--- config.mk ---
export PLATFORM = ihp-sg13g2
export DESIGN_NAME = uart_tx_arbiter
export DESIGN_NICKNAME = d
export VERILOG_FILES = /design/src/rtl/uart_pkg.sv /design/src/rtl/uart_tx_arbiter_rr_pick.sv /design/src/rtl/uart_tx_arbiter.sv
export SDC_FILE = /design/constraint.sdc
export NUM_CORES = 1
export LEC_CHECK = 0
export BUFFER_PORTS_ARGS = -buffer_cell sg13g2_buf_2
export CORE_MARGIN = 18
export CORE_UTILIZATION = 50
export DETAILED_ROUTE_END_ITERATION = 12
export PLACE_DENSITY_LB_ADDON = 0.2
export SLEW_MARGIN = 10
export SYNTH_ARGS = -nofsm -noshare
export SYNTH_HDL_FRONTEND = slang
export SYNTH_HIERARCHICAL = 1
export SYNTH_SLANG_ARGS = --single-unit
--- constraint.sdc ---
create_clock -name clk -period 1.8 [get_ports clk]
set_clock_uncertainty 0.2 [all_clocks]
set_input_delay 0.27 -clock clk [delete_from_list [all_inputs] [get_ports clk]]
set_output_delay 0.27 -clock clk [all_outputs]
set_load 0.01 [all_outputs]
--- src/rtl/uart_pkg.sv ---
// rtl/uart_pkg.sv - shared constants and FSM state encoding for the UART transmit arbiter
// Contents:
//   UART_DATA_W  byte width carried per grant
//   arb_state_e  arbiter states: ARB_IDLE, ARB_START, ARB_WAIT
package uart_pkg;

    localparam int UART_DATA_W = 8;

    typedef enum logic [1:0] {
        ARB_IDLE  = 2'd0,
        ARB_START = 2'd1,
        ARB_WAIT  = 2'd2
    } arb_state_e;

endpackage

--- src/rtl/uart_tx_arbiter_rr_pick.sv ---
// rtl/uart_tx_arbiter_rr_pick.sv - combinational round-robin winner search
// Ports:
//   req     in   NUM_REQ  request vector
//   ptr     in   ID_W     last served index; search starts at ptr+1
//   found   out  1        at least one request is set
//   winner  out  ID_W     first set index after ptr, modulo NUM_REQ
module rr_pick
    import uart_pkg::*;
#(
    parameter int NUM_REQ = 4,
    parameter int ID_W    = 2
) (
    input  logic [NUM_REQ-1:0] req,
    input  logic [ID_W-1:0]    ptr,
    output logic               found,
    output logic [ID_W-1:0]    winner
);

    int cand;

    // Wrap is modulo NUM_REQ, so non-power-of-two requester counts never
    // visit an index that does not exist.
    always_comb begin
        found  = 1'b0;
        winner = '0;
        cand   = 0;
        for (int k = 1; k <= NUM_REQ; k++) begin
            cand = (int'(ptr) + k) % NUM_REQ;
            if (!found && req[cand[ID_W-1:0]]) begin
                found  = 1'b1;
                winner = cand[ID_W-1:0];
            end
        end
    end

endmodule

--- src/rtl/uart_tx_arbiter.sv ---
// rtl/uart_tx_arbiter.sv - round-robin scheduler sharing one 8N1 UART transmitter
// Ports:
//   clk, rst_n   clock, asynchronous active-low reset
//   en           grant enable (in-flight frame always completes)
//   req_valid    per-requester byte pending
//   req_data     byte of requester i at [8*i+7:8*i]
//   req_ack      one-cycle capture pulse per requester
//   tx_start     frame start request to transmitter, held until tx_busy
//   tx_data      byte to transmit, held between frames
//   tx_busy      transmitter frame in progress
//   active       arbiter owns the transmitter
//   grant_id     current or last granted requester
//   frame_done   one-cycle pulse when tx_busy falls
//   done_id      requester of the last completed frame
//   timeout_err  one-cycle pulse when tx_busy never rose
module uart_tx_arbiter
    import uart_pkg::*;
#(
    parameter int NUM_REQ = 4,
    parameter int ID_W    = 2,
    parameter int BUSY_TO = 64
) (
    input  logic                           clk,
    input  logic                           rst_n,
    input  logic                           en,
    input  logic [NUM_REQ-1:0]             req_valid,
    input  logic [NUM_REQ*UART_DATA_W-1:0] req_data,
    output logic [NUM_REQ-1:0]             req_ack,
    output logic                           tx_start,
    output logic [UART_DATA_W-1:0]         tx_data,
    input  logic                           tx_busy,
    output logic                           active,
    output logic [ID_W-1:0]                grant_id,
    output logic                           frame_done,
    output logic [ID_W-1:0]                done_id,
    output logic                           timeout_err
);

    localparam int                  TIMER_W    = $clog2(BUSY_TO);
    localparam logic [TIMER_W-1:0]  TIMER_LAST = TIMER_W'(BUSY_TO - 1);
    localparam logic [ID_W-1:0]     PTR_RESET  = ID_W'(NUM_REQ - 1);

    arb_state_e             state_q, state_d;
    logic [ID_W-1:0]        rr_ptr_q, rr_ptr_d;
    logic [TIMER_W-1:0]     timer_q, timer_d;
    logic [NUM_REQ-1:0]     req_ack_q, req_ack_d;
    logic                   tx_start_q, tx_start_d;
    logic [UART_DATA_W-1:0] tx_data_q, tx_data_d;
    logic                   active_q, active_d;
    logic [ID_W-1:0]        grant_id_q, grant_id_d;
    logic                   frame_done_q, frame_done_d;
    logic [ID_W-1:0]        done_id_q, done_id_d;
    logic                   timeout_err_q, timeout_err_d;

    logic                   pick_found;
    logic [ID_W-1:0]        pick_id;
    logic [UART_DATA_W-1:0] req_bytes [NUM_REQ];

    always_comb begin
        for (int i = 0; i < NUM_REQ; i++) begin
            req_bytes[i] = req_data[i*UART_DATA_W +: UART_DATA_W];
        end
    end

    rr_pick #(
        .NUM_REQ (NUM_REQ),
        .ID_W    (ID_W)
    ) u_rr_pick (
        .req    (req_valid),
        .ptr    (rr_ptr_q),
        .found  (pick_found),
        .winner (pick_id)
    );

    always_comb begin
        state_d       = state_q;
        rr_ptr_d      = rr_ptr_q;
        timer_d       = timer_q;
        tx_start_d    = tx_start_q;
        tx_data_d     = tx_data_q;
        active_d      = active_q;
        grant_id_d    = grant_id_q;
        done_id_d     = done_id_q;
        req_ack_d     = '0;
        frame_done_d  = 1'b0;
        timeout_err_d = 1'b0;

        case (state_q)
            ARB_IDLE: begin
                // A busy transmitter here belongs to someone else; wait it out.
                if (en && !tx_busy && pick_found) begin
                    tx_data_d          = req_bytes[pick_id];
                    grant_id_d         = pick_id;
                    req_ack_d[pick_id] = 1'b1;
                    tx_start_d         = 1'b1;
                    active_d           = 1'b1;
                    timer_d            = '0;
                    state_d            = ARB_START;
                end
            end
            ARB_START: begin
                if (tx_busy) begin
                    tx_start_d = 1'b0;
                    state_d    = ARB_WAIT;
                end else if (timer_q == TIMER_LAST) begin
                    // Byte is dropped; the requester was already acked.
                    tx_start_d    = 1'b0;
                    active_d      = 1'b0;
                    timeout_err_d = 1'b1;
                    rr_ptr_d      = grant_id_q;
                    state_d       = ARB_IDLE;
                end else begin
                    timer_d = timer_q + TIMER_W'(1);
                end
            end
            ARB_WAIT: begin
                if (!tx_busy) begin
                    frame_done_d = 1'b1;
                    done_id_d    = grant_id_q;
                    rr_ptr_d     = grant_id_q;
                    active_d     = 1'b0;
                    state_d      = ARB_IDLE;
                end
            end
            default: begin
                state_d = ARB_IDLE;
            end
        endcase
    end

    always_ff @(posedge clk or negedge rst_n) begin
        if (!rst_n) begin
            state_q       <= ARB_IDLE;
            rr_ptr_q      <= PTR_RESET;
            timer_q       <= '0;
            req_ack_q     <= '0;
            tx_start_q    <= 1'b0;
            tx_data_q     <= '0;
            active_q      <= 1'b0;
            grant_id_q    <= '0;
            frame_done_q  <= 1'b0;
            done_id_q     <= '0;
            timeout_err_q <= 1'b0;
        end else begin
            state_q       <= state_d;
            rr_ptr_q      <= rr_ptr_d;
            timer_q       <= timer_d;
            req_ack_q     <= req_ack_d;
            tx_start_q    <= tx_start_d;
            tx_data_q     <= tx_data_d;
            active_q      <= active_d;
            grant_id_q    <= grant_id_d;
            frame_done_q  <= frame_done_d;
            done_id_q     <= done_id_d;
            timeout_err_q <= timeout_err_d;
        end
    end

    assign req_ack     = req_ack_q;
    assign tx_start    = tx_start_q;
    assign tx_data     = tx_data_q;
    assign active      = active_q;
    assign grant_id    = grant_id_q;
    assign frame_done  = frame_done_q;
    assign done_id     = done_id_q;
    assign timeout_err = timeout_err_q;

endmodule

==> results.toml, run 1 <==
[worst_hold_path]
min_path_type = "input port to async pin"

[clock_network]
path_clk_slew_ps = 40
clock_latency_ps = 210
root_buffer = "buf_4"
cts_sinks = 30
htree_levels = 3
cts_buffers = 9
postCtsResizedCells = 0
cts_tree = "done"
clockBufferDepth = 2
cts_setup_buffers = 0
holdBufCountCts = 0

[sta]
tns_ps = 0
hold_ws_ps = 64.2
worstMarginPinSlew_ps = 326
drv_fanout = 0
rsz0062_at_grt = "false"
layout_min_cycle_time_ps = 1580
slew_headroom_pct = 87.0
hold_viol = 0
period_share_pct = 87.8
max_freq_mhz = 632
final_max_slew_viol_count = 0
setup_viol = 0

[floorplan]
dieArea_sq_um = 12200
ioPinCount = 60
start_util_pct = 52.0
die_w_um = 110
die_h_um = 110
coreArea_sq_um = 5310
num_rows = 19
tap_cells = 0

[critical_path]
critPathRequiredTime_ps = 1660
critical_path.max_fanout = 8
start_kind = "register"
path_class = "register to register"
worst-r2r-cell-count = 8
crit_slowest_cell = "o21ai_1"
crit_path_end_kind = "register"
critical-path-max-stage-delay_ps = 280
arrival_ps = 1440
crit_top_cell = "inv_1"
r2r_setup_slack_ps = 220
r2r_end = "req_ack[1]"
crit_chain = "inv_1, nand2_1, a21oi_1, o21ai_1, buf_2, buf_1, inv_1, nor3_1"
r2r_start = "rr_ptr_q[1]"

[synth]
yosysUniqueCellTypes = 26
syn_nets = 172
synth-seq-area-share_pct = 53.3
ys_warn_count = 4
ys_ff_latch = 30
synthCells = 132
syn_area_per_cell_sq_um = 20.9
synthesis.area_sq_um = 2760

[grt]
first_global_vias = 1331
grt_max_degree = 9
overflow = 0
antenna_found_initial = 0
grt_pass1_wl_um = 8640
grt_usage_pct = 6.64

[pwr]
pwr_density_cell_nw_per_um2 = 681
power.leakage_nw = 137
ir_worst_vdd_mv = 2.98

[flow_run]
maxCapViolations = 0

[routing]
wl_per_cell_um = 26.5
drtAntennaViolNets = 0
dr.pass1.iters = 4
drc = 0
drt-total-wl_um = 5480
drt_iter0_markers = 109
num_vias = 1248
via_per_inst = 6.03

[cells_and_area]
final_common_cell = "buf_2"
syn2layout_area_growth_pct = 25.3
mostFrequentLayoutCells = "62 x buf_2, 30 x dfrbpq_1, 16 x inv_1, 14 x mux2_1, 11 x a21oi_1"
num-nets-final = 247
drive_gt1_share_pct = 36.2
antenna_cells = 0
final-instance-count-excl-fill = 207

[placement]
place_congestion = 0.600
dp_hpwl_um = 4500
post-place-cells = 196
io_buffer_count = 59

[outcome]
outcome = "complete, no violations"
-- final cells by class --
class | instances | area, sq um
multi-input cells | 84 | 1160
clock buffers | 9 | 131
inverters | 14 | 76.2
fillers | 264 | 1850
repair buffers | 68 | 606
flip-flops and latches | 30 | 1470
clock inverters | 2 | 10.9
-- where the power goes --
group          total [mW]  internal [mW]  switching, mW
sequential           1.32           1.22          0.103
combinational       0.697          0.408          0.288
clock               0.335          0.186          0.149
-- worst max path at each step --
stage / cells past startpoint / endpoint / start / slack, ps
after floorplan: 6 / tx_data[1] / req_valid[0] / 280
after global placement: 7 / tx_data[1] / req_valid[0] / 190
after detailed placement: 8 / req_ack[1] / req_valid[1] / 110
after CTS: 8 / req_ack[1] / rr_ptr_q[1] / 230
after global routing: 8 / req_ack[1] / rr_ptr_q[1] / 100
final: 8 / req_ack[1] / rr_ptr_q[1] / 220
-- state kept, by name, summed over array words and instances (netlist names) --
signal	flops
active	1
done_id	2
frame_done	1
grant_id	2
req_ack	4
rr_ptr_q	2
state_q	2
timeout_err	1
timer_q	6
tx_data	8
tx_start	1
-- worst max-delay path, delay by kind of cell, from the launching register on --
kind                   cells  cell delay, ps
AOI/OAI and AO/OA          2             350
buffers and inverters      4             500
DFF                        1             200
and+or+nand+nor            2             170
-- routing by layer --
layer   part of all wire, %  vias up  GRT usage, %  wire (um)
Metal5                    0        -             0          0
Metal4                  2.8        0        0.0397        151
Metal3                   43       30          10.3       2370
Metal2                   54      559          17.1       2960
Metal1                    -      659             -          -
-- Yosys cell counts, drive strengths merged --
| library cell | count | share of area, % |
|---|---|---|
| nor3 | 3 | 0.99 |
| a21oi | 13 | 4.7 |
| and4 | 2 | 1.1 |
| buf | 4 | 1.8 |
| a221oi | 1 | 0.53 |
| dfrbpq | 30 | 53 |
| nand4 | 4 | 1.6 |
| or4 | 1 | 0.53 |
| o21ai | 7 | 2.3 |
| and2 | 1 | 0.33 |
| or3 | 1 | 0.53 |
| nor2 | 5 | 1.4 |
| a21o | 3 | 1.4 |
| nand2b | 3 | 0.99 |
| a22oi | 1 | 0.39 |
| inv | 14 | 2.8 |
| mux2 | 14 | 9.2 |
| nand3b | 1 | 0.46 |
| mux4 | 8 | 11 |
| nand3 | 5 | 1.6 |
| nand2 | 7 | 1.8 |
| nor2b | 4 | 1.3 |
-- stage by stage --
step | setup slack (ps) | util [%] | instance area [sq um] | total power, mW
floorplan | 276 | - | 2760 | 1.78
CTS | 228 | 65.1 | 3460 | 2.38
detailed placement | 114 | 62.5 | 3320 | 2.04
finish | 219 | 65.1 | 3460 | 2.36
global route | 102 | 65.1 | 3460 | 2.48
global placement | 190 | 62.5 | 3320 | 2.00
-- kinds of logic (layout without fill, tap and decap cells) --
family	count (synthesis)	count (layout)	share of synthesized area, %
AO/OA/AOI/OAI	25	25	9.27
buffers and inverters	18	93	4.54
multiplexers	22	22	20.3
flip-flops	30	30	53.3
AND/OR/NAND/NOR	37	37	12.7
Note: power is estimated with default switching activity, not from simulation.
==> run 2: changes to the inputs <==
==> constraint.sdc (replaced) <==
create_clock -name clk -period 1.8 [get_ports clk]
set_clock_uncertainty 0.2 [all_clocks]
set_input_delay 0.36 -clock clk [delete_from_list [all_inputs] [get_ports clk]]
set_output_delay 0.36 -clock clk [all_outputs]
set_load 0.01 [all_outputs]
==> run 2 against run 1 <==
Sequential share of layout area shrank 0.48 points. Worst hold slack gained 26 ps. Clock power is essentially flat. Core utilization grew 0.75 points. Maximum frequency grew 5.4%. Global-route usage shrank 0.10 points. Sequential cell count is the same. Sequential power is essentially flat. Critical path depth shrank 1. Critical endpoint is now tx_data[6]. Total power grew 0.79%.
==> results.toml, run 2 (synthesis results as in run 1) <==
[critical_path]
critical_path.max_fanout = 8
path_class = "input port to register"
r2r_start = "rr_ptr_q[1]"
start_kind = "input port"
crit_path_end_kind = "register"
worst-r2r-cell-count = 6
endpoint = "tx_data[6]"
r2r_end = "tx_data[6]"
startpoint = "req_valid[0]"
critPathRequiredTime_ps = 1690
r2r_setup_slack_ps = 330
arrival_ps = 1390

[clock_network]
cts_buffers = 9
cts_setup_buffers = 0
cts_sinks = 30
root_buffer = "buf_4"
holdBufCountCts = 0
clockBufferDepth = 2
postCtsResizedCells = 0
htree_levels = 3
cts_tree = "done"
path_clk_slew_ps = 30
clock_latency_ps = 210

[routing]
via_per_inst = 5.89
dr.pass1.iters = 4
drt_iter0_markers = 44
drc = 0
wl_per_cell_um = 25.9
drtAntennaViolNets = 0
drt-total-wl_um = 5450
num_vias = 1236

[placement]
post-place-cells = 199
dp_hpwl_um = 4520
pre_cts_slack_ps = 81.6
io_buffer_count = 59
place_congestion = 0.601
placed_cell_area_sq_um = 3360

[floorplan]
ioPinCount = 60
dieArea_sq_um = 12200
die_w_um = 110
tap_cells = 0
coreArea_sq_um = 5310
die_h_um = 110
start_util_pct = 52.0
num_rows = 19

[flow_run]
maxCapViolations = 0

[pwr]
total_power_mw = 2.37
pwr_density_cell_nw_per_um2 = 679
ir_worst_vdd_mv = 4.71
power.leakage_nw = 136

[sta]
tns_ps = 0
period_share_pct = 83.3
drv_fanout = 0
slew_headroom_pct = 87.3
final.setup.worst_slack_ps = 300
hold_ws_ps = 90.4
worstMarginPinSlew_ps = 318
final_max_slew_viol_count = 0
max_freq_mhz = 667
rsz0062_at_grt = "false"
hold_viol = 0
layout_min_cycle_time_ps = 1500
setup_viol = 0

[cells_and_area]
utilization_pct = 65.9
final_cell_area_sq_um = 3500
antenna_cells = 0
mostFrequentLayoutCells = "59 x buf_2, 30 x dfrbpq_1, 16 x inv_1, 14 x mux2_1, 11 x a21oi_1"
syn2layout_area_growth_pct = 26.8
final-instance-count-excl-fill = 210
largest_reg_flops = 8
num-nets-final = 250
n_fill_cell = 258
final_common_cell = "buf_2"
drive_gt1_share_pct = 35.2

[grt]
antenna_found_initial = 0
first_global_vias = 1325
grt_max_degree = 9
overflow = 0
grt_pass1_wl_um = 8630
grt_usage_pct = 6.54

[worst_hold_path]
min_path_type = "register to register"

[outcome]
outcome = "complete, no violations"
-- run 2: cell count changes in the layout (fill, tap and decap cells not counted) --
cell   before  now
buf_4       9   10
buf_2      62   59
buf_8       0    1
buf_1       6   10
-- run 2: where the power goes --
part,internal [mW],switching [mW]
Clock,0.185,0.147
Combinational,0.427,0.288
Sequential,1.22,0.105
Total,1.83,0.541
-- run 2: final cells by class --
| type | count | area [sq um] | share of cell area (%) |
|---|---|---|---|
| clock buffers | 9 | 131 | 3.73 |
| inverters | 14 | 76.2 | 2.18 |
| repair buffers | 71 | 646 | 18.5 |
| multi-input cells | 84 | 1160 | 33.3 |
| flip-flops and latches | 30 | 1470 | 42.0 |
| clock inverters | 2 | 10.9 | 0.311 |
-- run 2: how the worst min path moves through the flow --
| stage | start | to | slack (ps) | depth (start not counted) |
|---|---|---|---|---|
| CTS | active | active | 100 | 2 |
| finish | active | active | 90 | 2 |
| detailed placement | active | active | 90 | 2 |
| global route | tx_data[2] | tx_data[2] | 120 | 1 |
| floorplan | state_q[0] | timer_q[5] | 80 | 2 |
| global placement | active | active | 80 | 2 |
-- run 2: critical path: stages --
cell	delay, ps
buf_2	80
o21ai_1	100
o21ai_1	60
a221oi_1	270
buf_8	180
mux4_1	230
mux2_1	120
-- run 2: routing by layer --
layer / track usage, % / vias up / wire (um)
Metal5: 0 / - / 0
Metal4: 0.238 / 0 / 81
Metal3: 10.0 / 16 / 2400
Metal2: 16.8 / 550 / 2960
Metal1: - / 670 / -
==> run 3: changes to the inputs <==
Settings changed: ABC_AREA set to 1, CORE_UTILIZATION 50 to 47.
Clock period 1.8 ns to 1.3 ns, I/O delays scaled along.
==> run 3 against run 2 <==
Cell count up 54%. Critical path depth up 9. Synthesized cell count up 59%. Area after synthesis up 11%. Routed wire length up 20%. Worst hold slack worse by 13 ps. The run now ends with setup timing unresolved. Core utilization up 1.6 points. First-iteration DRC count up 43%.
==> results.toml, run 3 <==
[sta]
period_share_pct = 125
setup_viol = 23
layout_min_cycle_time_ps = 1630
drv_fanout = 0
hold_viol = 0
final_max_slew_viol_count = 0
worstMarginPinSlew_ps = 208
slew_headroom_pct = 91.7
final.setup.worst_slack_ps = -327
rsz0062_at_grt = "true"
max_freq_mhz = 614

[cells_and_area]
final-instance-count-excl-fill = 324
final_common_cell = "buf_2"
area.sequential_sq_um = 1470
mostFrequentLayoutCells = "68 x buf_2, 33 x buf_1, 31 x nand2_2, 29 x dfrbpq_1"
antenna_cells = 0
syn2layout_area_growth_pct = 40.2
num-nets-final = 364
multi_input_area_sq_um = 1480
n_fill_cell = 344
drive_gt1_share_pct = 45.7
largest_reg_flops = 8

[routing]
drt_iter0_markers = 63
drt-total-wl_um = 6550
route.metal3.wl_um = 3080
dr.pass1.iters = 4
wl_per_cell_um = 20.2
num_vias = 1710
wl_metal4_um = 99
routedLengthmetal2_um = 3370
via_per_inst = 5.28
drc = 0
drtAntennaViolNets = 0

[synth]
syn_nets = 250
synthTopCellsByCount = "33 x nand2_1, 30 x dfrbpq_1, 25 x nor2_1"
ys_warn_count = 4
synth_top_area_cell = "dfrbpq_1"
ys_ff_latch = 30
synth_flop_cell = "dfrbpq_1"
synth-seq-area-share_pct = 48.0
synthesis.area_sq_um = 3060
syn_area_per_cell_sq_um = 14.6
synth_most_common_cell = "nand2_1"
synthCells = 210
synth.top_cell.area_share_pct = 48.0
yosysUniqueCellTypes = 23
yosys-top-cells-area = "dfrbpq_1 48%, nand2_1 7.8%, a22oi_1 6.0%"

[clock_network]
holdBufCountCts = 0
path_clk_slew_ps = 40
cts_tree = "done"
root_buffer = "buf_4"
clock_latency_ps = 210
cts_buffers = 9
clockBufferDepth = 2
cts_sinks = 30
htree_levels = 3

[outcome]
outcome = "finished, violations left"
violations = "setup timing"

[pwr]
switching_power_mw = 1.65
seqPwrFrac_pct = 37.8
switching_share_pct = 34.6
internal_power_mw = 3.11
power.leakage_nw = 156
share_comb_of_total_power_pct = 52.7
pwr_density_cell_nw_per_um2 = 1110
total_power_mw = 4.76
ir_worst_vdd_mv = 10.4
p_clk_share_pct = 9.6

[placement]
io_buffer_count = 59
post-place-cells = 301
dp_hpwl_um = 5150
place_congestion = 0.585

[critical_path]
path_class = "register to register"
start_kind = "register"
critical-path-max-stage-delay_ps = 190
critical_path.max_fanout = 8
r2r_setup_slack_ps = -330
r2r_end = "tx_data[0]"
worst-r2r-cell-count = 16
crit_top_cell = "nand2_2"
crit_chain = "inv_2, buf_8, inv_8, nand2_2, nand2_2, nor2_2, buf_2, nor2_2, nand2_2, nand3_1, buf_2, nand2_2, inv_4, a22oi_1, and2_2, a21oi_2"
arrival_ps = 1530
critPathRequiredTime_ps = 1200
r2r_start = "rr_ptr_q[0]"
crit_path_end_kind = "register"
crit_slowest_cell = "dfrbpq_2"

[floorplan]
coreArea_sq_um = 6360
start_util_pct = 48.1
die_w_um = 117
dieArea_sq_um = 13600
die_h_um = 117
num_rows = 21
ioPinCount = 60
tap_cells = 0

[grt]
grt_pass1_wl_um = 10300
antenna_found_initial = 0
grt_max_degree = 9
grt_usage_pct = 6.84
first_global_vias = 1773
overflow = 0

[worst_hold_path]
min_path_type = "input port to async pin"

[flow_run]
maxCapViolations = 0
-- run 3: cell types whose count changed after synthesis, sizes merged, moves of 3 or more --
cell   change
mux4       -8
nor2      +26
inv       +11
a22oi     +16
and2       +7
nor2b      -3
nand3      +4
nand2     +42
mux2      -14
a21o       -3
a21oi      +4
nand4      -3
-- run 3: routing by layer --
layer / vias to the layer above / part of all wire [%] / global-route usage (%)
Metal1: 943 / - / -
Metal3: 24 / 47 / 11.6
Metal4: 0 / 1.5 / 0
Metal5: - / 0 / 0
Metal2: 743 / 51 / 16.3
-- run 3: final cells by class --
class,instances,area share (%)
timing repair buffer,107,23.7
multi-input combinational,151,34.6
sequential,30,34.3
clock inverter,2,0.253
inverter,25,4.14
clock buffer,9,3.04
-- run 3: power by group through the flow --
stage	combinational, mW	clock, mW	sequential [mW]
floorplan	1.38	0	1.83
global placement	2.16	0	1.80
detailed placement	2.19	0	1.81
CTS	2.31	0.471	1.80
global route	2.77	0.513	1.82
finish	2.51	0.456	1.80
-- run 3: worst max-delay path by stage --
stage / to / start / cells after the start
final: tx_data[0] / rr_ptr_q[0] / 16
after global placement: tx_data[7] / req_valid[0] / 13
after global routing: tx_data[7] / rr_ptr_q[0] / 15
after floorplan: tx_data[0] / rr_ptr_q[0] / 15
after detailed placement: tx_data[7] / rr_ptr_q[0] / 14
after CTS: tx_data[7] / rr_ptr_q[0] / 15
-- run 3: logic make-up (layout without fill, tap and decap cells) --
kind of cell,count (synthesis),count (layout),synth area share (%)
and+or+nand+nor,106,106,29.6
AOI/OAI and AO/OA,43,43,13.9
DFF,30,30,48.0
buffers and inverters,29,143,7.58
xor gates and xnor gates,2,2,0.948
-- run 3: stage by stage --
| stage | TNS, ps | area (sq um) | setup WS (ps) | util [%] | hold slack [ps] |
|---|---|---|---|---|---|
| CTS | -4880 | 4160 | -291 | 65.4 | 64.9 |
| detailed placement | -5370 | 3940 | -353 | 61.9 | 79.8 |
| finish | -5230 | 4290 | -327 | 67.5 | 77.2 |
| global route | -7550 | 4290 | -447 | 67.5 | 71.8 |
| global placement | -4540 | 3940 | -293 | 61.9 | 75.6 |
| floorplan | -1370 | 3110 | -146 | - | 67.9 |
-- run 3: timing repair --
action	in CTS	in global routing
hold endpoints to repair	0	0
resized for setup	13	26
setup buffers	9	10
pin swaps	10	17
setup endpoints to repair	23	24
-- run 3: critical path, delay by kind of cell (launching register included) --
kind	cells	cell delay (ps)
buf+inv	6	430
flops	1	190
simple gates	8	570
compound gates	2	130
